This design was run with a modified .lib file in place of the original IHP SG13G2 PDK's. Gate delays, capacitances and power were changed (see the excerpt below), so these are not the results of the original IHP SG13G2. The PDK's .lef, .gds and wire RC files are unchanged.

$ cat src/rtl/npu_inst_fetch.sv
// npu_inst_fetch: walks a PC through a 1-cycle instruction SRAM and streams {pc, inst} to the decoder
//   ports: clk, rst_n (async low) | start/start_pc begin fetch | redirect_valid/redirect_pc flush+restart
//          sram_addr -> SRAM, sram_q <- SRAM | inst_valid/inst_ready/inst_data/inst_pc to decoder
//          busy (not idle), done (HALT delivered, pipe empty), stall_cycles (perf counter)
//   NPU_FETCH_PERF_EN: when defined, stall_cycles counts busy cycles with nothing to offer (saturating)
module npu_inst_fetch #(
  parameter int ADDR_W = 9,
  parameter int DATA_W = 128,
  parameter int FIFO_DEPTH = 2,
  parameter logic [3:0] HALT_OPC = 4'h8
) (
  input  logic              clk,
  input  logic              rst_n,
  input  logic              start,
  input  logic [ADDR_W-1:0] start_pc,
  input  logic              redirect_valid,
  input  logic [ADDR_W-1:0] redirect_pc,
  output logic [ADDR_W-1:0] sram_addr,
  input  logic [DATA_W-1:0] sram_q,
  output logic              inst_valid,
  input  logic              inst_ready,
  output logic [DATA_W-1:0] inst_data,
  output logic [ADDR_W-1:0] inst_pc,
  output logic              busy,
  output logic              done,
  output logic [31:0]       stall_cycles
);
  localparam int PW = FIFO_DEPTH > 2 ? $clog2(FIFO_DEPTH) : 1;
  localparam int CW = $clog2(FIFO_DEPTH + 1);
  typedef enum logic [1:0] {IDLE, FETCH, DRAIN} state_t;
  state_t state;
  logic [ADDR_W-1:0] pc, pend_pc;
  logic pending;
  logic [DATA_W-1:0] buf_data [FIFO_DEPTH];
  logic [ADDR_W-1:0] buf_pc [FIFO_DEPTH];
  logic [PW-1:0] rd_ptr, wr_ptr;
  logic [CW-1:0] count;
  logic redir, pop, push, issue, halt_cap, drained;
  function automatic logic [PW-1:0] nxt(input logic [PW-1:0] p);
    return p == PW'(FIFO_DEPTH - 1) ? '0 : p + PW'(1);
  endfunction
  assign sram_addr = pc;
  assign inst_valid = count != '0;
  assign inst_data = inst_valid ? buf_data[rd_ptr] : '0;
  assign inst_pc = inst_valid ? buf_pc[rd_ptr] : '0;
  always_comb begin
    redir = redirect_valid & (state != IDLE);
    pop = inst_valid & inst_ready;
    push = pending & (state == FETCH) & ~redir;
    // a slot freed by this edge's pop counts as free, so a steady ready stream sustains one per cycle
    issue = (state == FETCH) & ~redir & (int'(count) + int'(pending) - int'(pop) < FIFO_DEPTH);
    halt_cap = push & (sram_q[DATA_W-1 -: 4] == HALT_OPC);
    // nothing is captured in DRAIN, so the pipe is empty once the last entry pops
    drained = (state == DRAIN) & ~redir & (int'(count) == int'(pop));
  end
  always_ff @(posedge clk or negedge rst_n) begin
    if (!rst_n) begin
      state <= IDLE;
      pc <= '0;
      pend_pc <= '0;
      pending <= 1'b0;
      rd_ptr <= '0;
      wr_ptr <= '0;
      count <= '0;
      busy <= 1'b0;
      done <= 1'b0;
    end else begin
      done <= 1'b0;
      if (redir) begin
        state <= FETCH;
        busy <= 1'b1;
        pc <= redirect_pc;
        pending <= 1'b0;
        rd_ptr <= '0;
        wr_ptr <= '0;
        count <= '0;
      end else begin
        if (state == IDLE && start) begin
          state <= FETCH;
          busy <= 1'b1;
          pc <= start_pc;
        end
        if (issue) begin
          pc <= pc + ADDR_W'(1);
          pend_pc <= pc;
        end
        pending <= issue;
        if (push) wr_ptr <= nxt(wr_ptr);
        if (pop) rd_ptr <= nxt(rd_ptr);
        count <= count + CW'(push) - CW'(pop);
        if (halt_cap) state <= DRAIN;
        if (drained) begin
          state <= IDLE;
          busy <= 1'b0;
          done <= 1'b1;
        end
      end
    end
  end
  always_ff @(posedge clk) begin
    if (push) begin
      buf_data[wr_ptr] <= sram_q;
      buf_pc[wr_ptr] <= pend_pc;
    end
  end
`ifdef NPU_FETCH_PERF_EN
  always_ff @(posedge clk or negedge rst_n) begin
    if (!rst_n) stall_cycles <= '0;
    else if (state == IDLE && start) stall_cycles <= '0;
    else if (busy && !inst_valid && stall_cycles != '1) stall_cycles <= stall_cycles + 32'd1;
  end
`else
  assign stall_cycles = '0;
`endif
endmodule

$ cat config.mk
export PLATFORM = ihp-sg13g2
export DESIGN_NAME = npu_inst_fetch
export DESIGN_NICKNAME = d
export VERILOG_FILES = /design/src/rtl/npu_inst_fetch.sv
export SDC_FILE = /design/constraint.sdc
export NUM_CORES = 1
export LEC_CHECK = 0
export ABC_CLOCK_PERIOD_IN_PS = 1300
export BUFFER_PORTS_ARGS = -buffer_cell sg13g2_buf_4
export CORE_MARGIN = 20
export CORE_UTILIZATION = 35
export DETAILED_ROUTE_END_ITERATION = 7
export LIB_FILES = /design/modified/sg13g2_stdcell_typ_1p20V_25C.lib
export PLACE_DENSITY = 0.56
export REMOVE_ABC_BUFFERS = 1
export SYNTH_ARGS = -nofsm -noshare
export SYNTH_HDL_FRONTEND = slang
export SYNTH_SLANG_ARGS = --single-unit
$ cat constraint.sdc
create_clock -name clk -period 1.3 [get_ports clk]
set_clock_uncertainty 0.05 [all_clocks]
set_input_delay 0.195 -clock clk [delete_from_list [all_inputs] [get_ports clk]]
set_output_delay 0.195 -clock clk [all_outputs]
set_load 0.03 [all_outputs]
$ cat ihp-sg13g2_excerpts/config.mk
# Some lines of ihp-sg13g2/config.mk
# The design's config.mk overrides what is set with ?=.
export DONT_USE_CELLS += \
sg13g2_lgcp_1 \
sg13g2_sighold \
sg13g2_slgcp_1 \
sg13g2_dfrbp_2
export IO_PLACER_V ?= Metal2
export IO_PLACER_H ?= Metal3
export CORE_MARGIN ?= 17.5
export PLACE_DENSITY ?= 0.65
export MIN_ROUTING_LAYER    ?= Metal2
export MAX_ROUTING_LAYER    ?= Metal5
$ cat ihp-sg13g2_excerpts/tech.lef
# Some lines of ihp-sg13g2/lef/sg13g2_tech.lef
LAYER Metal2
  TYPE ROUTING ;
  DIRECTION VERTICAL ;
  PITCH 0.48 ;
  WIDTH 0.20 ;
END Metal2
LAYER Metal3
  TYPE ROUTING ;
  DIRECTION HORIZONTAL ;
  PITCH 0.42 ;
  WIDTH 0.20 ;
END Metal3
LAYER Metal4
  TYPE ROUTING ;
  DIRECTION VERTICAL ;
  PITCH 0.48 ;
  WIDTH 0.20 ;
END Metal4
LAYER Metal5
  TYPE ROUTING ;
  DIRECTION HORIZONTAL ;
  PITCH 0.42 ;
  WIDTH 0.20 ;
END Metal5
# Some lines of ihp-sg13g2/lef/sg13g2_stdcell.lef
SITE CoreSite
  CLASS CORE ;
  SIZE 0.48 BY 3.78 ;
END CoreSite
$ cat ihp-sg13g2_excerpts/setRC.tcl
# Some lines of ihp-sg13g2/setRC.tcl
# Resistance in kohm and capacitance in pF, per um of wire. Final timing uses extracted values instead.
set_layer_rc -layer Metal2 -resistance 2.53519E-03 -capacitance 1.69121E-04
set_layer_rc -layer Metal3 -resistance 1.54329E-03 -capacitance 1.82832E-04
set_layer_rc -layer Metal4 -resistance 6.31424E-04 -capacitance 1.66454E-04
set_layer_rc -layer Metal5 -resistance 6.84051E-04 -capacitance 8.57431E-05
set_wire_rc -signal -resistance 2.07259E-03 -capacitance 1.73072E-04
set_wire_rc -clock -resistance 2.48603E-03 -capacitance 1.44812E-04
$ cat ihp-sg13g2_excerpts/modified/cells.lib
/* Modified .lib (not the original IHP SG13G2 values) */
/* An excerpt, not the whole library; the values are the modified ones that the flow read. Cells:
   for some kinds of gate, the type with the most total area after synthesis of run 1. It also
   covers part of the worst setup path after layout of run 1. Some of that path's arcs have their
   delay table, with only the index points near the path's slews and loads. Further tables are
   examples, with their first few index points only. Other cells, attributes and tables are omitted.
   */
/* /design/modified/sg13g2_stdcell_typ_1p20V_25C.lib (modified) */
library (sg13g2_stdcell_typ_1p20V_25C) {
  delay_model : table_lookup;
  capacitive_load_unit (1,pf);
  leakage_power_unit : "1pW";
  time_unit : "1ns";
  voltage_unit : "1V";
  nom_voltage : 1.2;
  power_lut_template (POWER_7x7ds1) {
    variable_1 : input_transition_time;
    variable_2 : total_output_net_capacitance;
  }
  lu_table_template (TIMING_DELAY_7x7ds1) {
    variable_1 : input_net_transition;
    variable_2 : total_output_net_capacitance;
  }
  power_lut_template (passive_POWER_7x1ds1) {
    variable_1 : input_transition_time;
  }
  cell (sg13g2_a21oi_1) {
    area : 9.072;
    cell_leakage_power : 107.608;
    pin (Y) {
      direction : "output";
      function : "!((A1*A2)+B1)";
      internal_power () {
        related_pin : "B1";
        rise_power (POWER_7x7ds1) {
          index_1 ("0.0186, 0.0966, 0.174");
          index_2 ("0.001, 0.0234, 0.039");
          values ( \
            "0.0025355, 0.00304138, 0.00299471", \
            "0.00246829, 0.00276001, 0.00281431", \
            "0.0026424, 0.00267346, 0.00274074" \
          );
        }
      }
    }
    pin (A1) {
      direction : "input";
      capacitance : 0.00274267;
      rise_capacitance : 0.00271719;
      fall_capacitance : 0.00276815;
    }
    pin (A2) {
      direction : "input";
      capacitance : 0.00277504;
      rise_capacitance : 0.0028172;
      fall_capacitance : 0.00273288;
    }
    pin (B1) {
      direction : "input";
      capacitance : 0.00261924;
      rise_capacitance : 0.00268341;
      fall_capacitance : 0.00255509;
    }
  }
  cell (sg13g2_a21oi_2) {
    area : 14.5152;
    pin (Y) {
      direction : "output";
      function : "!((A1*A2)+B1)";
      timing () {
        related_pin : "A2";
        timing_sense : negative_unate;
        timing_type : combinational;
        cell_rise (TIMING_DELAY_7x7ds1) {
          index_1 ("0.0186, 0.0966");
          index_2 ("0.001, 0.0468, 0.078");
          values ( \
            "0.0413063, 0.150436, 0.223603", \
            "0.0636244, 0.177273, 0.250544" \
          );
        }
      }
    }
    pin (A1) {
      direction : "input";
      capacitance : 0.00528987;
      rise_capacitance : 0.00523988;
      fall_capacitance : 0.00533984;
    }
    pin (A2) {
      direction : "input";
      capacitance : 0.00553305;
      rise_capacitance : 0.00561594;
      fall_capacitance : 0.00545017;
    }
    pin (B1) {
      direction : "input";
      capacitance : 0.0051325;
      rise_capacitance : 0.0052613;
      fall_capacitance : 0.00500369;
    }
  }
  cell (sg13g2_and2_1) {
    area : 9.072;
    cell_leakage_power : 79.8138;
    pin (X) {
      direction : "output";
      function : "(A*B)";
      timing () {
        related_pin : "A";
        timing_sense : positive_unate;
        timing_type : combinational;
        cell_rise (TIMING_DELAY_7x7ds1) {
          index_1 ("0.0186, 0.0966");
          index_2 ("0.001, 0.0234");
          values ( \
            "0.0808829, 0.1648", \
            "0.120154, 0.205259" \
          );
        }
      }
    }
    pin (A) {
      direction : "input";
      capacitance : 0.0022883;
      rise_capacitance : 0.00228993;
      fall_capacitance : 0.00228667;
    }
    pin (B) {
      direction : "input";
      capacitance : 0.00228251;
      rise_capacitance : 0.00233055;
      fall_capacitance : 0.00223447;
    }
  }
  cell (sg13g2_buf_8) {
    area : 23.5872;
    cell_leakage_power : 526.444;
    pin (X) {
      direction : "output";
      function : "A";
      timing () {
        related_pin : "A";
        timing_sense : positive_unate;
        timing_type : combinational;
        cell_rise (TIMING_DELAY_7x7ds1) {
          index_1 ("0.0186, 0.0966");
          index_2 ("0.001, 0.1872");
          values ( \
            "0.0608987, 0.140295", \
            "0.10211, 0.182788" \
          );
        }
        cell_fall (TIMING_DELAY_7x7ds1) {
          index_1 ("0.0186, 0.0966, 0.174");
          index_2 ("0.001, 0.1872");
          values ( \
            "0.0687145, 0.140157", \
            "0.109216, 0.181977", \
            "0.136181, 0.211301" \
          );
        }
      }
    }
    pin (A) {
      direction : "input";
      capacitance : 0.00848012;
      rise_capacitance : 0.00862176;
      fall_capacitance : 0.00833849;
    }
  }
  cell (sg13g2_dfrbpq_1) {
    area : 48.9888;
    cell_leakage_power : 561.568;
    pin (Q) {
      direction : "output";
      function : "IQ";
    }
    pin (CLK) {
      direction : "input";
      capacitance : 0.00274198;
      rise_capacitance : 0.00293966;
      fall_capacitance : 0.00251136;
      internal_power () {
        rise_power (passive_POWER_7x1ds1) {
          index_1 ("0.0186, 0.0966");
          values ( \
            "0.012041, 0.0116199" \
          );
        }
      }
    }
    pin (D) {
      direction : "input";
      capacitance : 0.00140542;
      rise_capacitance : 0.00139543;
      fall_capacitance : 0.00141542;
    }
    pin (RESET_B) {
      direction : "input";
      capacitance : 0.00503579;
      rise_capacitance : 0.00504562;
      fall_capacitance : 0.0050276;
    }
    ff (IQ,IQN) {
      clear : "RESET_B'";
      clocked_on : "CLK";
      next_state : "D";
    }
  }
  cell (sg13g2_dfrbpq_2) {
    area : 50.8032;
    pin (Q) {
      direction : "output";
      function : "IQ";
      timing () {
        related_pin : "CLK";
        timing_sense : non_unate;
        timing_type : rising_edge;
        cell_fall (TIMING_DELAY_7x7ds1) {
          index_1 ("0.0186, 0.0966, 0.174");
          index_2 ("0.078, 0.1296, 0.216");
          values ( \
            "0.251017, 0.305524, 0.39643", \
            "0.286682, 0.341133, 0.432094", \
            "0.310731, 0.365249, 0.45613" \
          );
        }
      }
    }
    pin (CLK) {
      direction : "input";
      capacitance : 0.00275127;
      rise_capacitance : 0.00294928;
      fall_capacitance : 0.00252025;
    }
    pin (D) {
      direction : "input";
      capacitance : 0.00140905;
      rise_capacitance : 0.0013992;
      fall_capacitance : 0.00141891;
    }
    pin (RESET_B) {
      direction : "input";
      capacitance : 0.00507941;
      rise_capacitance : 0.00508967;
      fall_capacitance : 0.00507087;
    }
    ff (IQ,IQN) {
      clear : "RESET_B'";
      clocked_on : "CLK";
      next_state : "D";
    }
  }
  cell (sg13g2_inv_1) {
    area : 5.4432;
    cell_leakage_power : 35.9118;
    pin (Y) {
      direction : "output";
      function : "!(A)";
      timing () {
        related_pin : "A";
        timing_sense : negative_unate;
        timing_type : combinational;
        cell_rise (TIMING_DELAY_7x7ds1) {
          index_1 ("0.0186, 0.0966");
          index_2 ("0.001, 0.0234");
          values ( \
            "0.0220042, 0.0908397", \
            "0.0426217, 0.136296" \
          );
        }
      }
    }
    pin (A) {
      direction : "input";
      capacitance : 0.00263805;
      rise_capacitance : 0.00268566;
      fall_capacitance : 0.00259045;
    }
  }
  cell (sg13g2_mux2_1) {
    area : 18.144;
    cell_leakage_power : 150.267;
    pin (X) {
      direction : "output";
      function : "(!S*A0)+(S*A1)";
      timing () {
        related_pin : "A0";
        timing_sense : positive_unate;
        timing_type : combinational;
        cell_rise (TIMING_DELAY_7x7ds1) {
          index_1 ("0.0186, 0.0966");
          index_2 ("0.001, 0.0234");
          values ( \
            "0.0863164, 0.163473", \
            "0.125117, 0.202637" \
          );
        }
      }
      internal_power () {
        related_pin : "S";
        rise_power (POWER_7x7ds1) {
          index_1 ("0.0186, 0.0966, 0.174");
          index_2 ("0.001, 0.0234");
          values ( \
            "0.0112552, 0.0117271", \
            "0.0111419, 0.0115899", \
            "0.0111032, 0.0114635" \
          );
        }
      }
    }
    pin (A0) {
      direction : "input";
      capacitance : 0.00233566;
      rise_capacitance : 0.00237133;
      fall_capacitance : 0.00229999;
    }
    pin (A1) {
      direction : "input";
      capacitance : 0.00242307;
      rise_capacitance : 0.0024586;
      fall_capacitance : 0.00238755;
    }
    pin (S) {
      direction : "input";
      capacitance : 0.00424226;
      rise_capacitance : 0.00428114;
      fall_capacitance : 0.00420339;
    }
  }
  cell (sg13g2_nand2b_1) {
    area : 9.072;
    cell_leakage_power : 83.6017;
    pin (Y) {
      direction : "output";
      function : "!(!A_N*B)";
      timing () {
        related_pin : "A_N";
        timing_sense : positive_unate;
        timing_type : combinational;
        cell_fall (TIMING_DELAY_7x7ds1) {
          index_1 ("0.0186, 0.0966");
          index_2 ("0.001, 0.0234");
          values ( \
            "0.0519997, 0.131709", \
            "0.0787322, 0.158934" \
          );
        }
      }
    }
    pin (A_N) {
      direction : "input";
      capacitance : 0.00186101;
      rise_capacitance : 0.00188584;
      fall_capacitance : 0.00183618;
    }
    pin (B) {
      direction : "input";
      capacitance : 0.00251106;
      rise_capacitance : 0.00260928;
      fall_capacitance : 0.00241284;
    }
  }
  cell (sg13g2_nor2_1) {
    area : 7.2576;
    cell_leakage_power : 77.9481;
    pin (Y) {
      direction : "output";
      function : "!(A+B)";
      timing () {
        related_pin : "A";
        timing_sense : negative_unate;
        timing_type : combinational;
        cell_rise (TIMING_DELAY_7x7ds1) {
          index_1 ("0.0186, 0.0966, 0.174");
          index_2 ("0.001, 0.0234, 0.039");
          values ( \
            "0.0486596, 0.200584, 0.304727", \
            "0.0761083, 0.236686, 0.34118", \
            "0.0910229, 0.268187, 0.374014" \
          );
        }
      }
    }
    pin (A) {
      direction : "input";
      capacitance : 0.00282783;
      rise_capacitance : 0.00280133;
      fall_capacitance : 0.00285434;
    }
    pin (B) {
      direction : "input";
      capacitance : 0.00271473;
      rise_capacitance : 0.00278328;
      fall_capacitance : 0.00264617;
    }
  }
  cell (sg13g2_o21ai_1) {
    area : 9.072;
    cell_leakage_power : 67.1192;
    pin (Y) {
      direction : "output";
      function : "!((A1+A2)*B1)";
      timing () {
        related_pin : "A1";
        timing_sense : negative_unate;
        timing_type : combinational;
        cell_rise (TIMING_DELAY_7x7ds1) {
          index_1 ("0.0186, 0.0966, 0.174");
          index_2 ("0.001, 0.0234");
          values ( \
            "0.0534732, 0.178902", \
            "0.0762786, 0.204826", \
            "0.0911072, 0.227012" \
          );
        }
      }
    }
    pin (A1) {
      direction : "input";
      capacitance : 0.00350641;
      rise_capacitance : 0.00360275;
      fall_capacitance : 0.00341008;
    }
    pin (A2) {
      direction : "input";
      capacitance : 0.00347422;
      rise_capacitance : 0.00366864;
      fall_capacitance : 0.00327981;
    }
    pin (B1) {
      direction : "input";
      capacitance : 0.00333802;
      rise_capacitance : 0.0034316;
      fall_capacitance : 0.00324443;
    }
  }
  cell (sg13g2_or2_1) {
    area : 9.072;
    cell_leakage_power : 62.0433;
    pin (X) {
      direction : "output";
      function : "(A+B)";
      timing () {
        related_pin : "A";
        timing_sense : positive_unate;
        timing_type : combinational;
        cell_rise (TIMING_DELAY_7x7ds1) {
          index_1 ("0.0186, 0.0966");
          index_2 ("0.001, 0.0234, 0.039");
          values ( \
            "0.0772224, 0.167607, 0.22711", \
            "0.128137, 0.219238, 0.278814" \
          );
        }
      }
    }
    pin (A) {
      direction : "input";
      capacitance : 0.0025675;
      rise_capacitance : 0.00255767;
      fall_capacitance : 0.00257732;
    }
    pin (B) {
      direction : "input";
      capacitance : 0.002389;
      rise_capacitance : 0.00244292;
      fall_capacitance : 0.00233508;
    }
  }
  cell (sg13g2_tiehi) {
    area : 7.2576;
    cell_leakage_power : 57.4854;
    pin (L_HI) {
      direction : "output";
      function : "1";
    }
  }
  cell (sg13g2_xor2_1) {
    area : 14.5152;
    cell_leakage_power : 120.131;
    pin (X) {
      direction : "output";
      function : "(A^B)";
      timing () {
        related_pin : "A";
        timing_sense : non_unate;
        timing_type : combinational;
        cell_rise (TIMING_DELAY_7x7ds1) {
          index_1 ("0.0186, 0.0966, 0.174");
          index_2 ("0.001, 0.0234");
          values ( \
            "0.0845657, 0.27456", \
            "0.125769, 0.322224", \
            "0.150984, 0.362347" \
          );
        }
      }
    }
    pin (A) {
      direction : "input";
      capacitance : 0.00677942;
      rise_capacitance : 0.00686011;
      fall_capacitance : 0.00669872;
    }
    pin (B) {
      direction : "input";
      capacitance : 0.00606002;
      rise_capacitance : 0.00615579;
      fall_capacitance : 0.00596425;
    }
  }
}
(results with the modified .lib)
# The excerpt's cells in the synthesized netlist of run 1

Instances and area:

| cell             | count | area of all instances (um^2) |
|---|---|---|
| dfrbpq_1         | 301   | 14745.6 |
| mux2_1           | 282   | 5116.6 |
| a21oi_1          | 144   | 1306.4 |
| nand2b_1         | 141   | 1279.2 |
| buf_8            | 23    | 542.5 |
| nor2_1           | 13    | 94.3 |
| o21ai_1          | 9     | 81.6 |
| xor2_1           | 3     | 43.5 |
| inv_1            | 6     | 32.7 |
| and2_1           | 3     | 27.2 |
| or2_1            | 3     | 27.2 |
| tiehi            | 1     | 7.3 |
| other types (24) | 298   | 2746.9 |
| all cells        | 1227  | 26051.1 |

# Worst setup path after layout of run 1, arc by arc

Loads are pin plus wire capacitance. Wire resistance can move a delay away from a plain table lookup.

Path type: reg-to-output
Launch clock arrival: 0.3505 ns

Arcs:

| cell     | timing arc | transitions  | input wire delay (ns) | input transition (ns) | load (pF) | cell delay (ns) | output arrival (ns) |
|---|---|---|---|---|---|---|---|
| dfrbpq_2 | CLK to Q   | rise to fall | 0.0000                | 0.0276                | 0.0812    | 0.2576          | 0.6081 |
| buf_8    | A to X     | fall to fall | 0.0007                | 0.1255                | 0.0690    | 0.1446          | 0.7534 |
| buf_8    | A to X     | fall to fall | 0.0018                | 0.0475                | 0.0338    | 0.0962          | 0.8514 |
| buf_8    | A to X     | fall to fall | 0.0004                | 0.0308                | 0.0205    | 0.0825          | 0.9343 |
| nand2b_1 | A_N to Y   | fall to fall | 0.0002                | 0.0254                | 0.0090    | 0.0827          | 1.0172 |
| a21oi_2  | A2 to Y    | fall to rise | 0.0001                | 0.0544                | 0.0166    | 0.0893          | 1.1066 |
| buf_8    | A to X     | rise to rise | 0.0004                | 0.0807                | 0.0330    | 0.1074          | 1.2143 |

Arrival: 1.2148 ns
Required time: 1.0550 ns
Path slack: -0.1598 ns

(results with the modified .lib)
==> results of run 1 <==
metal layers:
layer | wire [um] | up-vias | GRT usage, %
Metal5 | 0 | - | 0
Metal4 | 236 | 0 | 0
Metal3 | 26900 | 41 | 13.0
Metal2 | 30700 | 4689 | 18.2
Metal1 | - | 5825 | -
logic make-up (layout without fill, tap and decap cells):
family / count (synthesis) / in the layout / share of synthesized area (%)
AND/OR/NAND/NOR: 346 / 346 / 11.2
flip-flops: 301 / 301 / 56.6
multiplexers: 282 / 282 / 19.6
AO/OA/AOI/OAI: 159 / 159 / 5.62
buffers and inverters: 133 / 694 / 6.69
XOR/XNOR: 4 / 4 / 0.223
other: 2 / 306 / 0.0557
through the flow:
stage	area (um^2)	setup TNS [ns]	cells	utilization (%)
final	42000	-14.82	2092	57.4
after floorplan	26600	-934.94	1408	-
after CTS	41400	-24.47	2080	56.6
after detailed placement	33200	-3.88	1875	45.4
after global placement	33200	-0.0943	1875	45.4
after global routing	42000	-35.34	2092	57.4
cell usage after synthesis (all sizes together) (2+ instances only):
master | n | share of area (%)
and3 | 2 | 0.098
nand2b | 141 | 4.9
nor3 | 6 | 0.24
nor2b | 3 | 0.10
or2 | 3 | 0.10
mux2 | 282 | 20
nor4 | 6 | 0.25
nand4 | 4 | 0.17
a221oi | 2 | 0.11
nand3b | 2 | 0.098
and2 | 3 | 0.10
a22oi | 2 | 0.083
nand3 | 11 | 0.38
nor2 | 16 | 0.49
inv | 10 | 0.25
buf | 123 | 6.4
nand2 | 146 | 4.1
xor2 | 3 | 0.17
o21ai | 9 | 0.31
dfrbpq | 301 | 57
a21oi | 144 | 5.0
a21o | 2 | 0.098
layout make-up:
class / instances / area, um^2
sequential: 301 / 14800
clock buffer: 50 / 2050
multi-input combinational: 791 / 10500
tie: 306 / 2220
fill: 3610 / 31200
timing repair buffer: 634 / 12400
inverter: 10 / 78.0
power by group:
group | switching, mW | internal (mW)
clock network | 2.70 | 4.01
logic | 2.07 | 3.50
registers | 0.928 | 17.7
total | 5.70 | 25.2
registers in the layout (all words and copies together) (netlist names):
register / cells
state: 2
pend_pc: 9
pending: 1
done: 1
buf_data: 256
wr_ptr: 1
buf_pc: 18
sram_addr: 9
busy: 1
rd_ptr: 1
count: 2
how the worst min path moves through the flow:
stage | from | to | slack [ns] | depth (start not counted)
floorplan | buf_pc[1][0] | buf_pc[1][0] | 0.18 | 2
global placement | buf_pc[1][0] | buf_pc[1][0] | 0.20 | 2
detailed placement | buf_pc[1][0] | buf_pc[1][0] | 0.21 | 2
CTS | start_pc[3] | sram_addr[3] | 0.003 | 3
global route | inst_ready | count[1] | 0.02 | 4
finish | inst_ready | count[1] | 0.06 | 4
worst register-to-register path, delay by kind of cell (launching register included):
| kind | cells | stage delay, ns |
|---|---|---|
| buffers and inverters | 3 | 0.37 |
| and+or+nand+nor | 2 | 0.33 |
| DFF | 1 | 0.20 |
| muxes | 1 | 0.17 |
repair_timing:
item | CTS | global route
resized for setup | 457 | 53
pin swaps | 67 | 28
endpoints found under the hold margin | 267 | 0
hold buffers | 143 | 0
setup buffers | 12 | 14
endpoints found under the setup margin | 142 | 303
==> flow_summary_export.csv, run 1 <==
group,metric,value,unit
outcome,outcome,"complete, but fails checks",
outcome,failed_checks,"setup timing",
clocking,cts.root.buffer_cell,"sg13g2_buf_8",
final_layout,design.final.nets,2242,
hold_path,min_path_type,"primary input to flop",
worst_setup_path,worstSetupEndpointType,"output pin",
yosys,synth-seq-cells,301,
worst_setup_path,path_max_fanout,6,
detailed_routing,drc_violation_total_after_the_first_tritonroute_iteration,338,
yosys,syn_area_per_cell,21.2,um^2
worst_setup_path,regToRegStartpoint,"pending",
sta,max_freq,685,MHz
global_route,antenna_found_initial,0,
detailed_routing,drt_drc_violations_left,0,
sta,worst_case_headroom_to_the_max_slew_limit,88.0,%
global_route,grt_pass1_vias,12134,
detailed_routing,route.detailed.wl_per_inst,27.7,um
global_route,grt_util_overall,7.68,%
floorplan,die_w,313,um
detailed_routing,vias,10555,
sta,finalSetupViolations,138,
clocking,numClockSinks,301,
worst_setup_path,timing.critical_path.from_type,"flop",
floorplan,placementRows,71,
worst_setup_path,worst-endpoint-arrival,1.21,ns
sta,fraction_of_the_cycle_the_final_worst_path_needs,112,%
global_route,global_route_wire_length_before_repair,87600,um
sta,hold_viol_final,0,
pwr,ir_worst_vdd,10.9,mV
worst_setup_path,first_element_of_the_critical_path,"rd_ptr",
job,max_cap_violations,0,
final_layout,layout-area-overhead-vs-synth,61.2,%
clocking,ctsHtreeMaxLevel,3,
final_layout,antennaDiodeCount,0,
final_layout,layout_common_cells,"298 x sg13g2_dfrbpq_1, 282 x sg13g2_mux2_1, 274 x sg13g2_tiehi",
detailed_routing,vias_per_cell,5.05,
floorplan,dieHeight,313,um
yosys,yosys.cell_types.count,36,
worst_setup_path,stages_on_worst_setup_path,6,
sta,period_needed,1.46,ns
place,dp_worst_setup_slack,-0.0858,ns
floorplan,floorplan.io_pins,332,
global_route,pin_count_of_the_biggest_net_entering_global_routing,9,
pwr,power.leakage,2290,nW
sta,slew_viol_final,0,
yosys,ys.warnings.count,1,
yosys,synth_cells,1227,
final_layout,drive_above_1_share,33.4,%
yosys,netlist_area,26100,um^2
clocking,ctsLongestPathBuffers,3,
worst_setup_path,critical-path-top-cell-by-count,"sg13g2_buf_8",
clocking,clk_latency,0.35,ns
sta,setup_ws,-0.160,ns
clocking,cts.reportedPaths.clkPinSlew,0.03,ns
pwr,pwr_density_cell,735,nW/um^2
pwr,report.power.total,30.9,mW
worst_setup_path,worst_r2r_endpoint,"buf_data[0][120]",
floorplan,initial_standard_cell_utilization_of_the_core,35.6,%
worst_setup_path,worst_ep_required_time,1.05,ns
worst_setup_path,crit_chain,"buf_8 > buf_8 > buf_8 > nand2b_1 > a21oi_2 > buf_8",
global_route,overflow,0,
worst_setup_path,timing_worst_setup_path_type,"flop to output pin",
worst_setup_path,slowest_stage,"sg13g2_dfrbpq_2",
place,finalWeightedCongestion,0.563,
worst_setup_path,capturing_element_of_the_worst_setup_path,"inst_data[54]",
floorplan,tap-cell-count,0,
yosys,synth_seq_area_share,56.6,%
floorplan,floorplan.core_area,73200,um^2
detailed_routing,wl,57900,um
place,detailed_place_hpwl,43600,um
yosys,synth_top_flop_cell,"sg13g2_dfrbpq_1",
place,port-buffer-count,299,
worst_setup_path,cp.buffers_inverters,4,
worst_setup_path,rr_worst_depth,6,
worst_setup_path,critPathMaxStageDelay,0.26,ns
worst_setup_path,timing.reg2reg.setup_slack,0.06,ns
sta,max_slew.worst_pin.slew,0.300,ns
detailed_routing,antenna_violating_nets_post_route,0,
final_layout,layout.cells.most_common,"sg13g2_dfrbpq_1",
clocking,numCtsBuffers,47,
floorplan,design.die.area,97900,um^2
worst_setup_path,cp_top_family,"buffers and inverters",
sta,fanout_violations,0,
detailed_routing,drt_first_pass_iters,4,
clocking,clock_tree_from_tritoncts,"done",
sta,timing.hold.ws,0.0581,ns
sta,setup_repair_after_global_routing_missed_its_margin,"yes",
Note: power is estimated with default switching activity, not from simulation.
==> run 2, diff against run 1 <==
--- a/config.mk
+++ b/config.mk
@@ -13,5 +13,4 @@
 export LIB_FILES = /design/modified/sg13g2_stdcell_typ_1p20V_25C.lib
 export PLACE_DENSITY = 0.56
-export REMOVE_ABC_BUFFERS = 1
 export SYNTH_ARGS = -nofsm -noshare
 export SYNTH_HDL_FRONTEND = slang
==> constraint.sdc (replaced) <==
create_clock -name clk -period 1.3 [get_ports clk]
set_clock_uncertainty 0.05 [all_clocks]
set_input_delay 0 -clock clk [delete_from_list [all_inputs] [get_ports clk]]
set_output_delay 0 -clock clk [all_outputs]
set_load 0.03 [all_outputs]
(results with the modified .lib)
==> run 2 against run 1 <==
  * The run now ends clean
  * Sequential share of layout area rose by 2.3 points
  * Utilization decreased by 3.5 points
  * Routed wire length down 0.53%
  * Via count down 0.27%
  * Register-to-register slack about the same
  * First-iteration DRC count is 1.2% lower
  * Largest power group unchanged
  * Highest routed layer unchanged
==> flow_summary_export.csv, run 2 (synthesized netlist as in run 1, its figures left out) <==
group,metric,value,unit
detailed_routing,drc_violation_total_after_the_first_tritonroute_iteration,334,
sta,worst_case_headroom_to_the_max_slew_limit,89.1,%
sta,max_slew.worst_pin.slew,0.274,ns
floorplan,dieHeight,313,um
place,dp_worst_setup_slack,0.0393,ns
floorplan,initial_standard_cell_utilization_of_the_core,35.6,%
floorplan,placementRows,71,
sta,period_needed,1.23,ns
detailed_routing,antenna_violating_nets_post_route,0,
final_layout,layout_common_cells,"298 x sg13g2_dfrbpq_1, 282 x sg13g2_mux2_1, 274 x sg13g2_tiehi",
hold_path,min_path_type,"primary input to flop",
clocking,ctsLongestPathBuffers,3,
sta,setup_ws,0.0659,ns
detailed_routing,wl,57600,um
sta,max_freq,810,MHz
final_layout,largest-register,"buf_data",
final_layout,layout-area-overhead-vs-synth,51.4,%
final_layout,max_ffs_per_register,256,
clocking,cts.root.buffer_cell,"sg13g2_buf_8",
worst_setup_path,path_max_fanout,8,
sta,fanout_violations,0,
final_layout,layout_top_registers,"buf_data x256, buf_pc x18",
detailed_routing,route.detailed.wl_per_inst,27.7,um
outcome,outcome,"finished, final reports clean",
pwr,pwr_density_cell,768,nW/um^2
global_route,overflow,0,
final_layout,drive_above_1_share,27.3,%
worst_setup_path,slowest_stage,"sg13g2_dlygate4sd3_1",
pwr,power.leakage,2390,nW
floorplan,tap-cell-count,0,
clocking,numClockSinks,301,
final_layout,antennaDiodeCount,0,
sta,finalSetupViolations,0,
clocking,clk_latency,0.35,ns
floorplan,design.die.area,97900,um^2
clocking,ctsHtreeMaxLevel,3,
place,port-buffer-count,299,
hold_path,min_path_cells,4,
worst_setup_path,rr_worst_depth,7,
sta,final.setup.tns,0,ns
global_route,grt_pass1_vias,11797,
floorplan,floorplan.io_pins,332,
place,detailed_place_hpwl,44300,um
worst_setup_path,timing_worst_setup_path_type,"primary input to flop",
pwr,report.power.total,30.3,mW
clocking,cts.reportedPaths.clkPinSlew,0.03,ns
sta,timing.hold.ws,0.208,ns
detailed_routing,vias_per_cell,5.07,
detailed_routing,drt_drc_violations_left,0,
place,finalWeightedCongestion,0.566,
sta,setup_repair_after_global_routing_missed_its_margin,"yes",
worst_setup_path,timing.critical_path.from_type,"primary input",
worst_setup_path,worstSetupEndpointType,"flop",
global_route,grt_util_overall,7.47,%
detailed_routing,vias,10527,
global_route,antenna_found_initial,0,
floorplan,die_w,313,um
floorplan,floorplan.core_area,73200,um^2
clocking,clock_tree_from_tritoncts,"done",
final_layout,layout.cells.most_common,"sg13g2_dfrbpq_1",
sta,hold_viol_final,0,
worst_setup_path,critPathMaxStageDelay,0.40,ns
pwr,ir_worst_vdd,12.2,mV
worst_setup_path,worst-endpoint-arrival,1.42,ns
detailed_routing,drt_first_pass_iters,4,
worst_setup_path,worst_ep_required_time,1.49,ns
sta,slew_viol_final,0,
global_route,pin_count_of_the_biggest_net_entering_global_routing,9,
sta,fraction_of_the_cycle_the_final_worst_path_needs,94.9,%
clocking,numCtsBuffers,47,
worst_setup_path,crit_chain,"dlygate4sd3_1 > buf_4 > inv_2 > nand4_1 > nor2_2 > buf_8 > buf_4 > buf_8 > mux2_1",
global_route,global_route_wire_length_before_repair,85500,um
final_layout,design.final.nets,2228,
job,max_cap_violations,0,
==> run 2: changes by cell type in the layout (fill, tap and decap cells not counted), moves of 2 or more <==
cell | previous run | this run
sg13g2_nand2_1 | 88 | 146
sg13g2_nand2_2 | 58 | 0
sg13g2_buf_4 | 187 | 239
sg13g2_a21oi_1 | 14 | 59
sg13g2_a21oi_2 | 130 | 85
sg13g2_buf_16 | 93 | 48
sg13g2_buf_8 | 200 | 156
sg13g2_buf_2 | 15 | 28
sg13g2_dlygate4sd3_1 | 143 | 151
sg13g2_buf_1 | 46 | 48
sg13g2_nor4_1 | 4 | 6
sg13g2_nor4_2 | 2 | 0
==> run 2: repair_timing <==
action / in CTS / in global routing
endpoints found under the setup margin: 138 / 167
pin swaps: 1 / 10
hold buffers: 151 / 0
endpoints found under the hold margin: 277 / 0
cloned: 0 / 0
resized for setup: 137 / 173
setup buffers: 2 / 8
==> run 2: path summary, 6_finish.rpt <==
check / end / startpoint / slack [ns]
max: buf_data[0][14] / redirect_valid / 0.07
min: sram_addr[8] / redirect_pc[8] / 0.21
max reg2reg: buf_data[1][110] / state[0] / 0.07
min reg2reg: buf_pc[1][0] / buf_pc[1][0] / 0.21
max in group asynchronous: pend_pc[7] / rst_n / 0.64
min in group asynchronous: sram_addr[6] / rst_n / 0.23
==> run 2: critical path: cells and delay by family <==
family / cells / cell delay, ns
mux: 1 / 0.18
buf+inv: 6 / 0.94
simple gates: 2 / 0.29
==> run 2: layer usage <==
| metal | GRT usage (%) | wire length, um | vias up |
|---|---|---|---|
| Metal1 | - | - | 5801 |
| Metal3 | 13.0 | 26900 | 56 |
| Metal2 | 17.2 | 30400 | 4670 |
| Metal5 | 0 | 0 | - |
| Metal4 | 0.0348 | 291 | 0 |
==> run 2: area by class of cell <==
class	count	area, um^2
inverters	10	65.3
clock buffers	50	2050
flip-flops and latches	301	14800
tie cells	306	2220
fillers	3820	33700
multi-input cells	791	10000
repair buffers	620	10300
==> run 2: power by group <==
part           total (mW)  switching (mW)  internal, mW
Combinational        5.04            1.90          3.14
Clock                6.70            2.69          4.01
Sequential           18.6           0.884          17.7
==> run 2: through the flow <==
step	instance area (um^2)	util (%)	instances
detailed placement	32700	44.7	1867
CTS	38100	52.0	2070
floorplan	28300	-	1531
global route	39400	53.9	2078
global placement	32700	44.7	1866
finish	39400	53.9	2078
==> run 3, diff against run 2 <==
Settings changed: CORE_UTILIZATION 35 to 55, PLACE_DENSITY 0.56 to 0.82.
(results with the modified .lib)
==> run 3 against run 2 <==
  * Combinational power up 3%
  * Final cell count shrank 0.53%
  * Sequential share of layout area increased by 0.81 points
  * Fmax down 4.1%
  * Largest cell class unchanged
  * Largest power group unchanged
  * Highest routed layer is now Metal5
==> flow_summary_export.csv, run 3 (synthesized netlist as in run 1, its figures left out) <==
group,metric,value,unit
sta,setup_repair_after_global_routing_missed_its_margin,"yes",
floorplan,floorplan.core_area,46000,um^2
detailed_routing,drt_first_pass_iters,5,
global_route,overflow,0,
sta,slew_viol_final,0,
job,max_cap_violations,0,
floorplan,tap-cell-count,0,
final_layout,instances_no_fill,2067,
clocking,cts.reportedPaths.clkPinSlew,0.03,ns
worst_setup_path,worst-endpoint-arrival,1.24,ns
global_route,pin_count_of_the_biggest_net_entering_global_routing,9,
outcome,outcome,"finished, final reports clean",
detailed_routing,vias_per_cell,5.88,
pwr,p_comb_share,16.9,%
floorplan,dieHeight,258,um
place,port-buffer-count,299,
floorplan,placementRows,56,
clocking,numClockSinks,301,
detailed_routing,vias,12150,
floorplan,die_w,258,um
detailed_routing,drc_violation_total_after_the_first_tritonroute_iteration,707,
final_layout,final.fill_count,1301,
sta,fraction_of_the_cycle_the_final_worst_path_needs,99.0,%
sta,worst_case_headroom_to_the_max_slew_limit,87.1,%
pwr,p_int,24.7,mW
clocking,clock_tree_from_tritoncts,"done",
floorplan,floorplan.io_pins,332,
pwr,report.power.total,30.7,mW
sta,hold_viol_final,0,
global_route,grt_pass1_vias,12035,
place,area_after_dpl,32500,um^2
detailed_routing,metal4_wirelength,4500,um
final_layout,layout.cells.most_common,"sg13g2_dfrbpq_1",
pwr,sequentialPowerShare,61.2,%
worst_setup_path,timing_worst_setup_path_type,"flop to output pin",
place,number_of_cells_after_detailed_placement,1859,
hold_path,min_path_type,"flop to flop",
worst_setup_path,worstSetupEndpointType,"output pin",
final_layout,drive_above_1_share,25.4,%
clocking,clk_latency,0.34,ns
floorplan,design.die.area,66400,um^2
final_layout,layout_common_cells,"298 x sg13g2_dfrbpq_1, 282 x sg13g2_mux2_1, 274 x sg13g2_tiehi",
clocking,ctsLongestPathBuffers,3,
place,finalWeightedCongestion,0.581,
final_layout,layout-area-overhead-vs-synth,48.2,%
detailed_routing,antenna_violating_nets_post_route,0,
final_layout,finish.instance_area,38600,um^2
worst_setup_path,worst_ep_required_time,1.25,ns
final_layout,multi_input_area,9850,um^2
place,detailed_place_hpwl,42800,um
clocking,ctsHtreeMaxLevel,3,
worst_setup_path,timing.critical_path.from_type,"flop",
final_layout,design.final.nets,2217,
worst_setup_path,timing.reg2reg.setup_slack,0.03,ns
sta,fanout_violations,0,
pwr,p_sw_share,19.4,%
clocking,numCtsBuffers,47,
final_layout,final_util,83.9,%
clocking,cts.root.buffer_cell,"sg13g2_buf_8",
global_route,global_route_wire_length_before_repair,91400,um
global_route,antenna_found_initial,0,
floorplan,initial_standard_cell_utilization_of_the_core,56.6,%
detailed_routing,wl,69800,um
final_layout,antennaDiodeCount,0,
pwr,ir_worst_vdd,18.1,mV
detailed_routing,routedLengthmetal2,38000,um
detailed_routing,route.metal3.wl,27400,um
sta,finalSetupViolations,0,
final_layout,max_ffs_per_register,256,
final_layout,layout_top_registers,"buf_data x256, buf_pc x18",
pwr,pwr_density_cell,795,nW/um^2
pwr,power.leakage,827,nW
detailed_routing,drt_drc_violations_left,0,
detailed_routing,route.detailed.wl_per_inst,33.8,um
pwr,power.share.clock,22.0,%
pwr,switchingPower,5.95,mW
sta,period_needed,1.29,ns
global_route,grt_util_overall,12.0,%
sta,max_freq,777,MHz
final_layout,layout.area.seq,14800,um^2
sta,max_slew.worst_pin.slew,0.323,ns
final_layout,largest-register,"buf_data",
worst_setup_path,path_max_fanout,8,
run 3: cell type report:
type | instances | area share [%]
timing repair buffer | 609 | 25.1
tie | 306 | 5.75
clock buffer | 50 | 5.31
inverter | 10 | 0.169
multi-input combinational | 791 | 25.5
sequential | 301 | 38.2
run 3: worst paths after layout:
check | start | endpoint | cells past startpoint
max reg2reg | state[1] | buf_data[0][108] | 7
min in group asynchronous | rst_n | sram_addr[4] | 2
max in group asynchronous | rst_n | pend_pc[0] | 3
max | rd_ptr | inst_data[65] | 6
min | buf_pc[1][0] | buf_pc[1][0] | 2
min reg2reg | buf_pc[1][0] | buf_pc[1][0] | 2
run 3: routing by layer:
layer   GRT usage, %  share of wire [%]  up-vias
Metal1             -                  -     5769
Metal2          30.9                 54     5852
Metal3          17.4                 39      523
Metal4          1.06                6.4        6
Metal5             0              0.017        -
run 3: power by group through the flow:
stage                     registers [mW]  clock network [mW]  logic, mW
after floorplan                     18.4                   0       3.18
after CTS                           18.6                6.69       4.62
after global routing                19.0                7.05       5.50
after detailed placement            18.7                   0       4.25
final                               18.8                6.74       5.17
after global placement              18.6                   0       4.13
run 3: metrics by stage:
step	hold slack, ns	worst slack [ns]	setup TNS [ns]
6_report	0.206	0.0134	0
5_1_grt	0.194	-0.0625	-0.928
4_1_cts	0.204	0.00125	0
3_5_place_dp	0.141	-0.0260	-0.0978
3_3_place_gp	0.137	0.0577	0
2_1_floorplan	0.0422	0.0315	0
run 3: worst max-delay path: stages (launching register included):
cell and delay (ns):
sg13g2_dfrbpq_2 0.20, sg13g2_buf_8 0.11, sg13g2_buf_4 0.12, sg13g2_buf_1 0.10
sg13g2_nand2b_1 0.09, sg13g2_a21oi_1 0.12, sg13g2_buf_4 0.16
run 3: repair_timing:
item,in CTS,in global routing
endpoints found under the setup margin,152,211
pin swaps,2,6
gates resized for setup,74,170
setup buffers,2,6
hold buffers,151,0
hold endpoints to repair,276,0
